`config.mk`:
```
export PLATFORM = ihp-sg13g2
export DESIGN_NAME = mem_arbiter
export DESIGN_NICKNAME = d
export VERILOG_FILES = /design/src/rtl/mem_arbiter.sv
export SDC_FILE = /design/constraint.sdc
export NUM_CORES = 1
export LEC_CHECK = 0
export ABC_AREA = 1
export BUFFER_PORTS_ARGS = -buffer_cell sg13g2_buf_2
export CORE_MARGIN = 17
export CORE_UTILIZATION = 44
export CTS_CLUSTER_SIZE = 6
export DETAILED_ROUTE_END_ITERATION = 7
export PLACE_DENSITY = 0.78
export SETUP_SLACK_MARGIN = 0.2
export SYNTH_ARGS = -nofsm -noshare
export SYNTH_HDL_FRONTEND = slang
export SYNTH_SLANG_ARGS = --single-unit
```
`constraint.sdc`:
```
create_clock -name clk -period 0.8 [get_ports clk]
set_input_delay 0.16 -clock clk [delete_from_list [all_inputs] [get_ports clk]]
set_output_delay 0.16 -clock clk [all_outputs]
set_load 0.03 [all_outputs]
```
`src/rtl/mem_arbiter.sv`:
```
`default_nettype none
// ============================================================================
// Module      : mem_arbiter
// Description : Two-port round-robin arbiter in front of a single-port
//               synchronous memory. One access per three cycles:
//               gnt in cycle N (ACCESS), memory read in cycle N+1 (RESP),
//               done/rdata in cycle N+2 (back in IDLE).
//               Optional grant locking is compiled in with MEM_ARB_LOCK_EN.
// Revision    : 1.0 - initial release
// ============================================================================
module mem_arbiter #(
  parameter int ADDR_W   = 16,
  parameter int DATA_W   = 16,
  parameter int LOCK_MAX = 8
) (
  input  logic              clk,
  input  logic              reset,
  input  logic              req0,
  input  logic              req1,
  input  logic              we0,
  input  logic              we1,
  input  logic [ADDR_W-1:0] addr0,
  input  logic [ADDR_W-1:0] addr1,
  input  logic [DATA_W-1:0] wdata0,
  input  logic [DATA_W-1:0] wdata1,
`ifdef MEM_ARB_LOCK_EN
  input  logic              lock0,
  input  logic              lock1,
`endif
  output logic              gnt0,
  output logic              gnt1,
  output logic              done0,
  output logic              done1,
  output logic [DATA_W-1:0] rdata,
  output logic              busy,
  output logic              mem_we,
  output logic [ADDR_W-1:0] mem_addr,
  output logic [DATA_W-1:0] mem_wdata,
  input  logic [DATA_W-1:0] mem_rdata
);

  localparam logic [1:0] IDLE   = 2'd0;
  localparam logic [1:0] ACCESS = 2'd1;
  localparam logic [1:0] RESP   = 2'd2;

  logic [1:0]        state;
  logic [1:0]        state_nxt;
  logic              any_req;
  logic              winner;     // 0 = port 0, 1 = port 1
  logic              last;       // port served most recently
  logic              owner;      // port owning the access in flight
  logic              owner_we;   // access in flight is a write

  logic              gnt0_nxt;
  logic              gnt1_nxt;
  logic              done0_nxt;
  logic              done1_nxt;
  logic              mem_we_nxt;
  logic [ADDR_W-1:0] mem_addr_nxt;
  logic [DATA_W-1:0] mem_wdata_nxt;
  logic [DATA_W-1:0] rdata_nxt;
  logic              owner_nxt;
  logic              owner_we_nxt;
  logic              last_nxt;

  assign any_req = req0 | req1;
  assign busy    = (state != IDLE);

`ifdef MEM_ARB_LOCK_EN
  localparam int               CNT_W   = $clog2(LOCK_MAX + 1);
  localparam logic [CNT_W-1:0] CNT_MAX = CNT_W'(LOCK_MAX);
  localparam logic [CNT_W-1:0] CNT_ONE = CNT_W'(1);

  logic [CNT_W-1:0] lock_cnt;
  logic             last_lock;
  logic             last_req;
  logic             lock_hold;

  // The last owner keeps the grant while it locks and has budget left
  assign last_lock = last ? lock1 : lock0;
  assign last_req  = last ? req1  : req0;
  assign lock_hold = last_lock && last_req && (lock_cnt < CNT_MAX);
`endif

  // Winner selection: round-robin on contention, lone requester always wins
  always_comb begin
    winner = 1'b0;
    if (req0 && req1) begin
      winner = ~last;
    end else begin
      winner = req1;
    end
`ifdef MEM_ARB_LOCK_EN
    if (lock_hold) begin
      winner = last;
    end
`endif
  end

  // State register
  always_ff @(posedge clk or negedge reset) begin
    if (!reset) begin
      state <= IDLE;
    end else begin
      state <= state_nxt;
    end
  end

  // Next-state logic
  always_comb begin
    state_nxt = state;
    case (state)
      IDLE:    if (any_req) state_nxt = ACCESS;
      ACCESS:  state_nxt = RESP;
      RESP:    state_nxt = IDLE;
      default: state_nxt = IDLE;
    endcase
  end

  // Output logic: next values of every registered output and bookkeeping
  always_comb begin
    gnt0_nxt      = 1'b0;
    gnt1_nxt      = 1'b0;
    done0_nxt     = 1'b0;
    done1_nxt     = 1'b0;
    mem_we_nxt    = 1'b0;
    mem_addr_nxt  = mem_addr;
    mem_wdata_nxt = mem_wdata;
    rdata_nxt     = rdata;
    owner_nxt     = owner;
    owner_we_nxt  = owner_we;
    last_nxt      = last;
    case (state)
      IDLE: begin
        if (any_req) begin
          gnt0_nxt      = ~winner;
          gnt1_nxt      = winner;
          mem_we_nxt    = winner ? we1    : we0;
          mem_addr_nxt  = winner ? addr1  : addr0;
          mem_wdata_nxt = winner ? wdata1 : wdata0;
          owner_nxt     = winner;
          owner_we_nxt  = winner ? we1    : we0;
        end
      end
      ACCESS: begin
        // mem_addr holds; mem_we falls back to 0 by default
      end
      RESP: begin
        done0_nxt = ~owner;
        done1_nxt = owner;
        if (!owner_we) begin
          rdata_nxt = mem_rdata;
        end
        last_nxt = owner;
      end
      default: begin
      end
    endcase
  end

  // Registered outputs; reset leaves port 1 as last served so port 0 wins first
  always_ff @(posedge clk or negedge reset) begin
    if (!reset) begin
      gnt0      <= 1'b0;
      gnt1      <= 1'b0;
      done0     <= 1'b0;
      done1     <= 1'b0;
      mem_we    <= 1'b0;
      mem_addr  <= '0;
      mem_wdata <= '0;
      rdata     <= '0;
      owner     <= 1'b0;
      owner_we  <= 1'b0;
      last      <= 1'b1;
    end else begin
      gnt0      <= gnt0_nxt;
      gnt1      <= gnt1_nxt;
      done0     <= done0_nxt;
      done1     <= done1_nxt;
      mem_we    <= mem_we_nxt;
      mem_addr  <= mem_addr_nxt;
      mem_wdata <= mem_wdata_nxt;
      rdata     <= rdata_nxt;
      owner     <= owner_nxt;
      owner_we  <= owner_we_nxt;
      last      <= last_nxt;
    end
  end

`ifdef MEM_ARB_LOCK_EN
  // Consecutive-access counter: restarts on owner change or unlocked grant,
  // clears when the last owner drops lock while idle
  always_ff @(posedge clk or negedge reset) begin
    if (!reset) begin
      lock_cnt <= '0;
    end else if (state == IDLE) begin
      if (any_req) begin
        if ((winner == last) && last_lock) begin
          if (lock_cnt != CNT_MAX) begin
            lock_cnt <= lock_cnt + CNT_ONE;
          end
        end else begin
          lock_cnt <= CNT_ONE;
        end
      end else if (!last_lock) begin
        lock_cnt <= '0;
      end
    end
  end
`endif

endmodule
`default_nettype wire
```
Yosys cells after proc, flatten, opt, wreduce, memory -nomap -nowiden:

Cells that the tools add are included.

* bits of input ports: 86
* register bits after elaboration: 58

* multiplexer cells: 14
* bitwise operators: 5
* reductions and logical operators: 5
* eq/ne operators: 3

Operator list (count)
* 16-bit two-way mux: 2
* 1-bit two-way mux: 10
* 1-bit inverter: 4
* 2-bit case mux with 2 select lines: 1
* 2-bit AND reduction: 2
* 2-bit by 1-bit equality test with 1-bit output, second input constant: 1
* 2-bit equality test, second input constant: 1
* 2-bit zero test: 1
* 2-bit two-way mux: 1
* 2-bit inequality test, second input constant: 1
* 2-bit nonzero test: 1
* 1-bit logical AND: 1
* 1-bit bitwise OR: 1

Logic depth before layout (Yosys ltp):

Gate-level depths: netlist of the first run.

* depth after elaboration: 5
* mapped depth: 8
* mapped depth without buffers: 6

Least setup slack after synthesis of the first run:

OpenSTA, ideal clock, no wires.

* kind: reg2reg
* start point: reg state[0]
* end point: reg mem_addr[10]
* slack: -59 ps
* cell stages (with the launch flop): 9
* arrival time: 734 ps
* data required time: 675 ps
* clock period less this slack: 859 ps
* buffers on the path: 2
* cell sequence: dfrbpq_1 -> inv_2 -> nand2_2 -> nor2_2 -> buf_8 -> inv_8 -> buf_16 -> nand2_2 -> nand3_1

* cells in the longest elaborated chain, start to end: 2

Ends and longest elaborated chain
* start: declaration: line 46 `logic [1:0] state;`
* start signal: assignment: line 105 `state <= state_nxt;`
* 2-bit zero test: line 133 `case (state)`
* 2-bit AND reduction (no line)
* end signal: assignment: line 181 `mem_addr <= mem_addr_nxt;`
* end: declaration: line 37 `output logic [ADDR_W-1:0] mem_addr,`

No other way between the ends.
A chain may end at the register's enable or synchronous reset.

Worst setup path after layout of the first run:

* start point: reg state[0]
* end point: reg rdata[13]

* cells in the longest elaborated chain, start to end: 2

Ends and longest elaborated chain
* 2-bit equality test: line 133
* 2-bit AND reduction (no line)
* end signal: assignment: line 183 `rdata <= rdata_nxt;`
* end: declaration: line 34 `output logic [DATA_W-1:0] rdata,`

No other way between the ends.

==> out/qor.csv, run 1 <==
stage,metric,value,unit
sta,Peak Freq,981,MHz
floorplanning,io pins,140,
global_route,Total Routing Usage GR,0.105,
synthesis,top-count cell post-synth,nand3_1,
global_route,largest net degree at the start of global routing,17,
sta,pins over their fanout limit,1,
placement,Port Buffer Count,139,
placement,gpl congestion,0.547,
sta,Final setup violation count,55,
cts,htree depth,4,
global_route,initial antenna violation count,0,
route,routed length per instance,28.8,um
route,final wirelength,15900,um
route,DR vias/cell,5.72,
sta,Fin Clk Skew,9.82,ps
global_route,first-pass GRT wire length,22800,um
global_route,busiest grt layer,Metal2,
power_and_ir_drop,Max VDD drop,22.3,mV
synthesis,top post-synthesis cells by count,"nand3_1, dfrbpq_1, nand4_1, nand2_2, nand2_1",
power_and_ir_drop,Sw Ratio,0.301,
route,initial DRC count,162,
synthesis,syn nets,372,
cts,TritonCTS buffer count,17,
floorplanning,Cell Rows,28,
worst_setup_path,R2R cell count,6,
cts,clk buf depth,2,
power_and_ir_drop,Pint,12.5,mW
cts,Worst-path clk slew,30,ps
power_and_ir_drop,switching power,5.40,mW
sta,RSZ-0062 raised after global routing,true,
placement,post-DP HPWL,10600,um
floorplanning,Tap Count,0,
cts,clk root buf,buf_4,
floorplanning,die area,20200,um2
worst_hold_path,Hold Crit Depth,3,
power_and_ir_drop,Combinational Power Share,0.485,
status,status,finished with violations,
synthesis,"area leader, netlist",dfrbpq_1,
sta,Final min period,1020,ps
placement,Post-Place Setup Slack,-79.0,ps
power_and_ir_drop,leakage,270,nW
global_route,gr ovfl total,0,
cts,worst skew pair latency,340,ps
floorplanning,die height,142,um
route,First-pass DRT Iterations,4,
global_route,GR Util Metal3,0.147,
synthesis,Seq cells post-synth,58,
sta,Least-Margin Pin Slew,201,ps
sta,Slew Limit Fails,0,
synthesis,Synth Instances,286,
route,via count,3149,
floorplanning,Starting Density,0.452,
status,failing checks,"max-fanout violations, negative setup slack",
worst_hold_path,hold crit path type,in2reg,
floorplanning,Placeable Area,11400,um2
global_route,vias in the first global route,3082,
synthesis,"Avg Cell Area, Syn",18.0,um2
floorplanning,die width,142,um
cts,CTS tree,built,
cts,CTS Sinks,58,
power_and_ir_drop,P per Cell Area,2020,nW/um2
sta,setup_tns,-7490,ps
finish,share of post-route cells with drive strength above 1,0.541,
worst_setup_path,Worst EP arrival,1190,ps
power_and_ir_drop,Pwr Total,17.9,mW
synthesis,ys flop type,dfrbpq_1,
sta,"crit path setup slack, layout",-220,ps
worst_setup_path,crit start category,register,
sta,Slew HR,0.920,
synthesis,register area share after synthesis,0.552,
synthesis,"top cells by area, synth","dfrbpq_1, nand3_1, nand4_1, nand2_2, buf_8",
job,Max-Cap Viols,0,
finish,nets,633,
route,Metal4 wire length,579,um
synthesis,Ys Warns,1,
power_and_ir_drop,Clock power frac,0.135,
route,Metal3 wire len,6250,um
global_route,Metal2 Usage GRT,0.289,
synthesis,Netlist cell types,18,
sta,period utilization,1.27,
global_route,Metal4 Track Usage GR,0.00208,
finish,ant diodes,0,
worst_setup_path,CP required,970,ps
finish,Syn-to-layout area delta,72.3,%
worst_setup_path,kind of critical path,reg2reg,
worst_setup_path,CP max FO,8,
synthesis,Synth top area share,0.552,
sta,WHS,16.6,ps
power_and_ir_drop,sequential power share,0.380,
route,Antenna Nets Post-Route,0,
route,Remaining DRCs,0,
sta,Final Hold Vio Count,0,
route,wl on Metal2,9040,um
worst_setup_path,crit end category,register,
synthesis,synthesized area,5150,um2
stage by stage:
step                      area (um2)  std cells  utilization
after floorplan                 5170        286            -
after global placement          6740        460        0.592
after detailed placement        6740        460        0.592
after CTS                       8700        532        0.764
after global routing            8870        551        0.779
final                           8870        551        0.779
flip-flops by register name (all words and copies together) (netlist names):
name       count
mem_addr      16
gnt0           1
gnt1           1
done0          1
state          2
last           1
done1          1
mem_wdata     16
rdata         16
mem_we         1
owner_we       1
owner          1
layout by cell type (no fill, tap or decap):
master           n
nand4_1         33
dfrbpq_2        53
nand2_1         19
buf_2          102
inv_2            4
buf_8           88
nand2b_1         1
nor2_2           4
o21ai_1         17
nand2_2         35
buf_16           7
a21oi_1          1
buf_1           78
nor2_1           4
inv_1           25
dfrbpq_1         5
dlygate4sd3_1    4
buf_4            4
inv_16           1
nand3_1         66
worst max-delay path, cell delays in order, from the launching register on:
cell,delay (ps)
dfrbpq_2,190
buf_1,90
nor2_1,120
nand2b_1,100
buf_4,120
buf_4,90
o21ai_1,150
power groups by stage:
| stage | logic, mW | clock network [mW] | registers [mW] |
|---|---|---|---|
| after floorplan | 2.27 | 0 | 7.46 |
| after global placement | 5.22 | 0 | 6.37 |
| after detailed placement | 5.33 | 0 | 6.40 |
| after CTS | 8.25 | 2.41 | 6.74 |
| after global routing | 9.18 | 2.58 | 6.90 |
| final | 8.69 | 2.43 | 6.81 |
metal layers:
metal   part of all wire  vias up
Metal1                 -     1554
Metal2              0.57     1485
Metal3              0.39      110
Metal4             0.036        0
Metal5                 0        -
cell type report:
| type | instances | area [um2] |
|---|---|---|
| clock inverters | 6 | 32.7 |
| clock buffers | 17 | 392 |
| multi-input cells | 180 | 1720 |
| flip-flops and latches | 58 | 2940 |
| fillers | 420 | 2510 |
| repair buffers | 266 | 3620 |
| inverters | 24 | 167 |
kinds of logic (layout without fill, tap and decap cells):
kind of cell,Yosys count,in the layout,share of synthesized area
AND/OR/NAND/NOR,162,162,0.300
flip-flops,58,58,0.552
AO/OA/AOI/OAI,18,18,0.0317
buffers and inverters,48,313,0.116
timing repair:
item	in CTS	in global routing
setup buffers	46	18
endpoints found under the hold margin	3	1
hold buffers	3	1
endpoints found under the setup margin	111	111
resized for setup	181	5
pin swaps	9	6
final timing paths:
kind / from / slack [ps] / end
worst max-delay path: state[0]$_DFFE_PN0P_ / -220 / rdata[13]$_DFFE_PN0P_
worst min-delay path: addr0[7] / 20 / mem_addr[7]$_DFFE_PN0P_
worst max register to register: state[0]$_DFFE_PN0P_ / -220 / rdata[13]$_DFFE_PN0P_
worst min register to register: owner$_DFFE_PN0P_ / 260 / done0$_DFF_PN0_
max in group asynchronous: reset / 440 / gnt0$_DFF_PN0_
min in group asynchronous: reset / 90 / rdata[6]$_DFFE_PN0P_
Power figures use the tool's default switching activity.
==> run 2: changes to the inputs <==
--- a/config.mk
+++ b/config.mk
@@ -8,10 +8,11 @@
 export ABC_AREA = 1
 export BUFFER_PORTS_ARGS = -buffer_cell sg13g2_buf_2
 export CORE_MARGIN = 17
-export CORE_UTILIZATION = 44
+export CORE_UTILIZATION = 45
+export CTS_BUF_LIST = sg13g2_buf_2
 export CTS_CLUSTER_SIZE = 6
 export DETAILED_ROUTE_END_ITERATION = 7
-export PLACE_DENSITY = 0.78
+export PLACE_DENSITY = 0.8
 export SETUP_SLACK_MARGIN = 0.2
 export SYNTH_ARGS = -nofsm -noshare
 export SYNTH_HDL_FRONTEND = slang
==> constraint.sdc (replaced) <==
create_clock -name clk -period 0.8 [get_ports clk]
set_input_delay 0.08 -clock clk [delete_from_list [all_inputs] [get_ports clk]]
set_output_delay 0.08 -clock clk [all_outputs]
set_load 0.03 [all_outputs]
==> out/qor.csv, run 2 (synthesis results as in run 1) <==
stage,metric,value,unit,change
cts,worst skew pair latency,350,ps,about the same
sta,Slew HR,0.888,,-0.0319
sta,Final min period,1010,ps,-5.29 ps
floorplanning,die area,19900,um2,-1.7%
sta,Final Hold Vio Count,0,,unchanged
sta,Least-Margin Pin Slew,281,ps,+80.0 ps
global_route,vias in the first global route,3639,,+18%
floorplanning,Cell Rows,27,,-3.6%
sta,Peak Freq,986,MHz,+0.52%
worst_setup_path,CP required,1020,ps,+50 ps
sta,RSZ-0062 raised after global routing,true,,
status,failing checks,"max-fanout violations, negative setup slack",,
status,status,finished with violations,,
route,routed length per instance,35.5,um,+23%
power_and_ir_drop,Max VDD drop,38.8,mV,+74%
worst_setup_path,crit end category,register,,
power_and_ir_drop,Pwr Total,18.0,mW,+0.68%
cts,CTS Sinks,58,,unchanged
global_route,Total Routing Usage GR,0.137,,+0.0318
floorplanning,die width,141,um,-0.85%
route,final wirelength,22800,um,+43%
worst_hold_path,hold crit path type,in2async,,
finish,Layout Cells excl Fill,642,,+17%
finish,Syn-to-layout area delta,97.2,%,
placement,Post-Place Setup Slack,-209,ps,-130 ps
sta,WHS,34.1,ps,+17.4 ps
cts,clk root buf,buf_2,,
cts,CTS tree,built,,
cts,Worst-path clk slew,70,ps,+40 ps
finish,filler instances,225,,-46%
global_route,initial antenna violation count,0,,unchanged
power_and_ir_drop,leakage,202,nW,-25%
job,Max-Cap Viols,0,,unchanged
route,DR vias/cell,6.30,,+10%
placement,Port Buffer Count,139,,unchanged
finish,"commonest non-fill, non-tap cells in the layout","buf_2, buf_1, dlygate4sd3_1",,
placement,post-DP HPWL,10200,um,-3.8%
route,Antenna Nets Post-Route,0,,unchanged
global_route,first-pass GRT wire length,29100,um,+28%
worst_setup_path,crit start category,register,,
sta,Slew Limit Fails,0,,unchanged
global_route,largest net degree at the start of global routing,17,,unchanged
route,Remaining DRCs,0,,unchanged
finish,nets,715,,+13%
sta,"crit path setup slack, layout",-215,ps,+5.29 ps
finish,Largest regs,"mem_addr: 16 flops, mem_wdata: 16 flops, rdata: 16 flops",,
floorplanning,Tap Count,0,,unchanged
cts,TritonCTS buffer count,17,,unchanged
floorplanning,Starting Density,0.473,,+0.0210
worst_setup_path,Worst EP arrival,1230,ps,+40 ps
sta,Final setup violation count,54,,-1.8%
sta,pins over their fanout limit,1,,unchanged
global_route,gr ovfl total,0,,unchanged
sta,Fin Clk Skew,18.5,ps,+8.73 ps
floorplanning,die height,141,um,-0.85%
worst_setup_path,kind of critical path,reg2reg,,
route,initial DRC count,547,,+240%
cts,htree depth,4,,unchanged
sta,setup_tns,-7330,ps,+156 ps
finish,"most common cell after layout, fill and taps aside",buf_2,,
placement,gpl congestion,0.540,,-1.3%
worst_setup_path,CP max FO,8,,unchanged
floorplanning,io pins,140,,unchanged
route,via count,4044,,+28%
finish,ant diodes,0,,unchanged
finish,share of post-route cells with drive strength above 1,0.491,,-0.0502
route,First-pass DRT Iterations,5,,+1
sta,period utilization,1.27,,-0.00661
floorplanning,Placeable Area,10900,um2,-4.4%
placement,placed cell count,461,,+0.22%
cts,clk buf depth,2,,unchanged
power_and_ir_drop,P per Cell Area,1780,nW/um2,-12%
## run 2: changes by cell type in the layout (fill, tap and decap cells not counted), sizes merged
cell,delta
buf,+13
dlygate4sd3,+78
## run 2: repair_timing
item / in CTS / in global routing
setup endpoints to repair: 110 / 111
pin swaps: 16 / 18
setup buffers: 50 / 17
resized for setup: 173 / 32
hold buffers: 82 / 0
endpoints found under the hold margin: 50 / 0
## run 2: path summary, 6_finish.rpt
check | cells after the start | end | slack [ps] | start
setup / recovery | 9 | mem_addr[9]$_DFFE_PN0P_ | -210 | state[0]$_DFFE_PN0P_
hold / removal | 2 | rdata[14]$_DFFE_PN0P_ | 30 | reset
setup reg to reg | 9 | mem_addr[9]$_DFFE_PN0P_ | -210 | state[0]$_DFFE_PN0P_
hold reg to reg | 1 | done0$_DFF_PN0_ | 250 | owner$_DFFE_PN0P_
max in group asynchronous | 2 | mem_we$_DFF_PN0_ | 500 | reset
min in group clk | 3 | mem_wdata[12]$_DFFE_PN0P_ | 70 | req1
## run 2: critical path: stages, from the launching register on
cell,delay [ps]
dfrbpq_2,210
inv_2,50
nand2_2,50
nor2_2,100
buf_8,110
buf_16,80
inv_16,30
buf_2,100
nand2_2,50
nand3_1,100
## run 2: layer usage
metal / up-vias / global-route usage / wire [um]
Metal5: - / 0 / 0
Metal4: 0 / 0.0226 / 2930
Metal3: 359 / 0.173 / 7960
Metal2: 1964 / 0.381 / 11900
Metal1: 1721 / - / -
## run 2: layout make-up
type / count / area, um2 / share of cell area
clock buffer: 26 / 236 / 0.0232
clock inverter: 6 / 32.7 / 0.00322
multi-input combinational: 180 / 1750 / 0.172
inverter: 24 / 183 / 0.0181
timing repair buffer: 348 / 5010 / 0.494
sequential: 58 / 2940 / 0.290
## run 2: metrics by stage
| stage | util | area, um2 |
|---|---|---|
| 2_1_floorplan | - | 5170 |
| 3_3_place_gp | 0.619 | 6730 |
| 3_5_place_dp | 0.620 | 6750 |
| 4_1_cts | 0.899 | 9780 |
| 5_1_grt | 0.933 | 10100 |
| 6_report | 0.933 | 10100 |
## run 2: power breakdown
| part | switching (mW) | internal, mW | total [mW] |
|---|---|---|---|
| clock network | 0.880 | 0.649 | 1.53 |
| registers | 0.816 | 6.05 | 6.86 |
| logic | 4.33 | 5.32 | 9.65 |
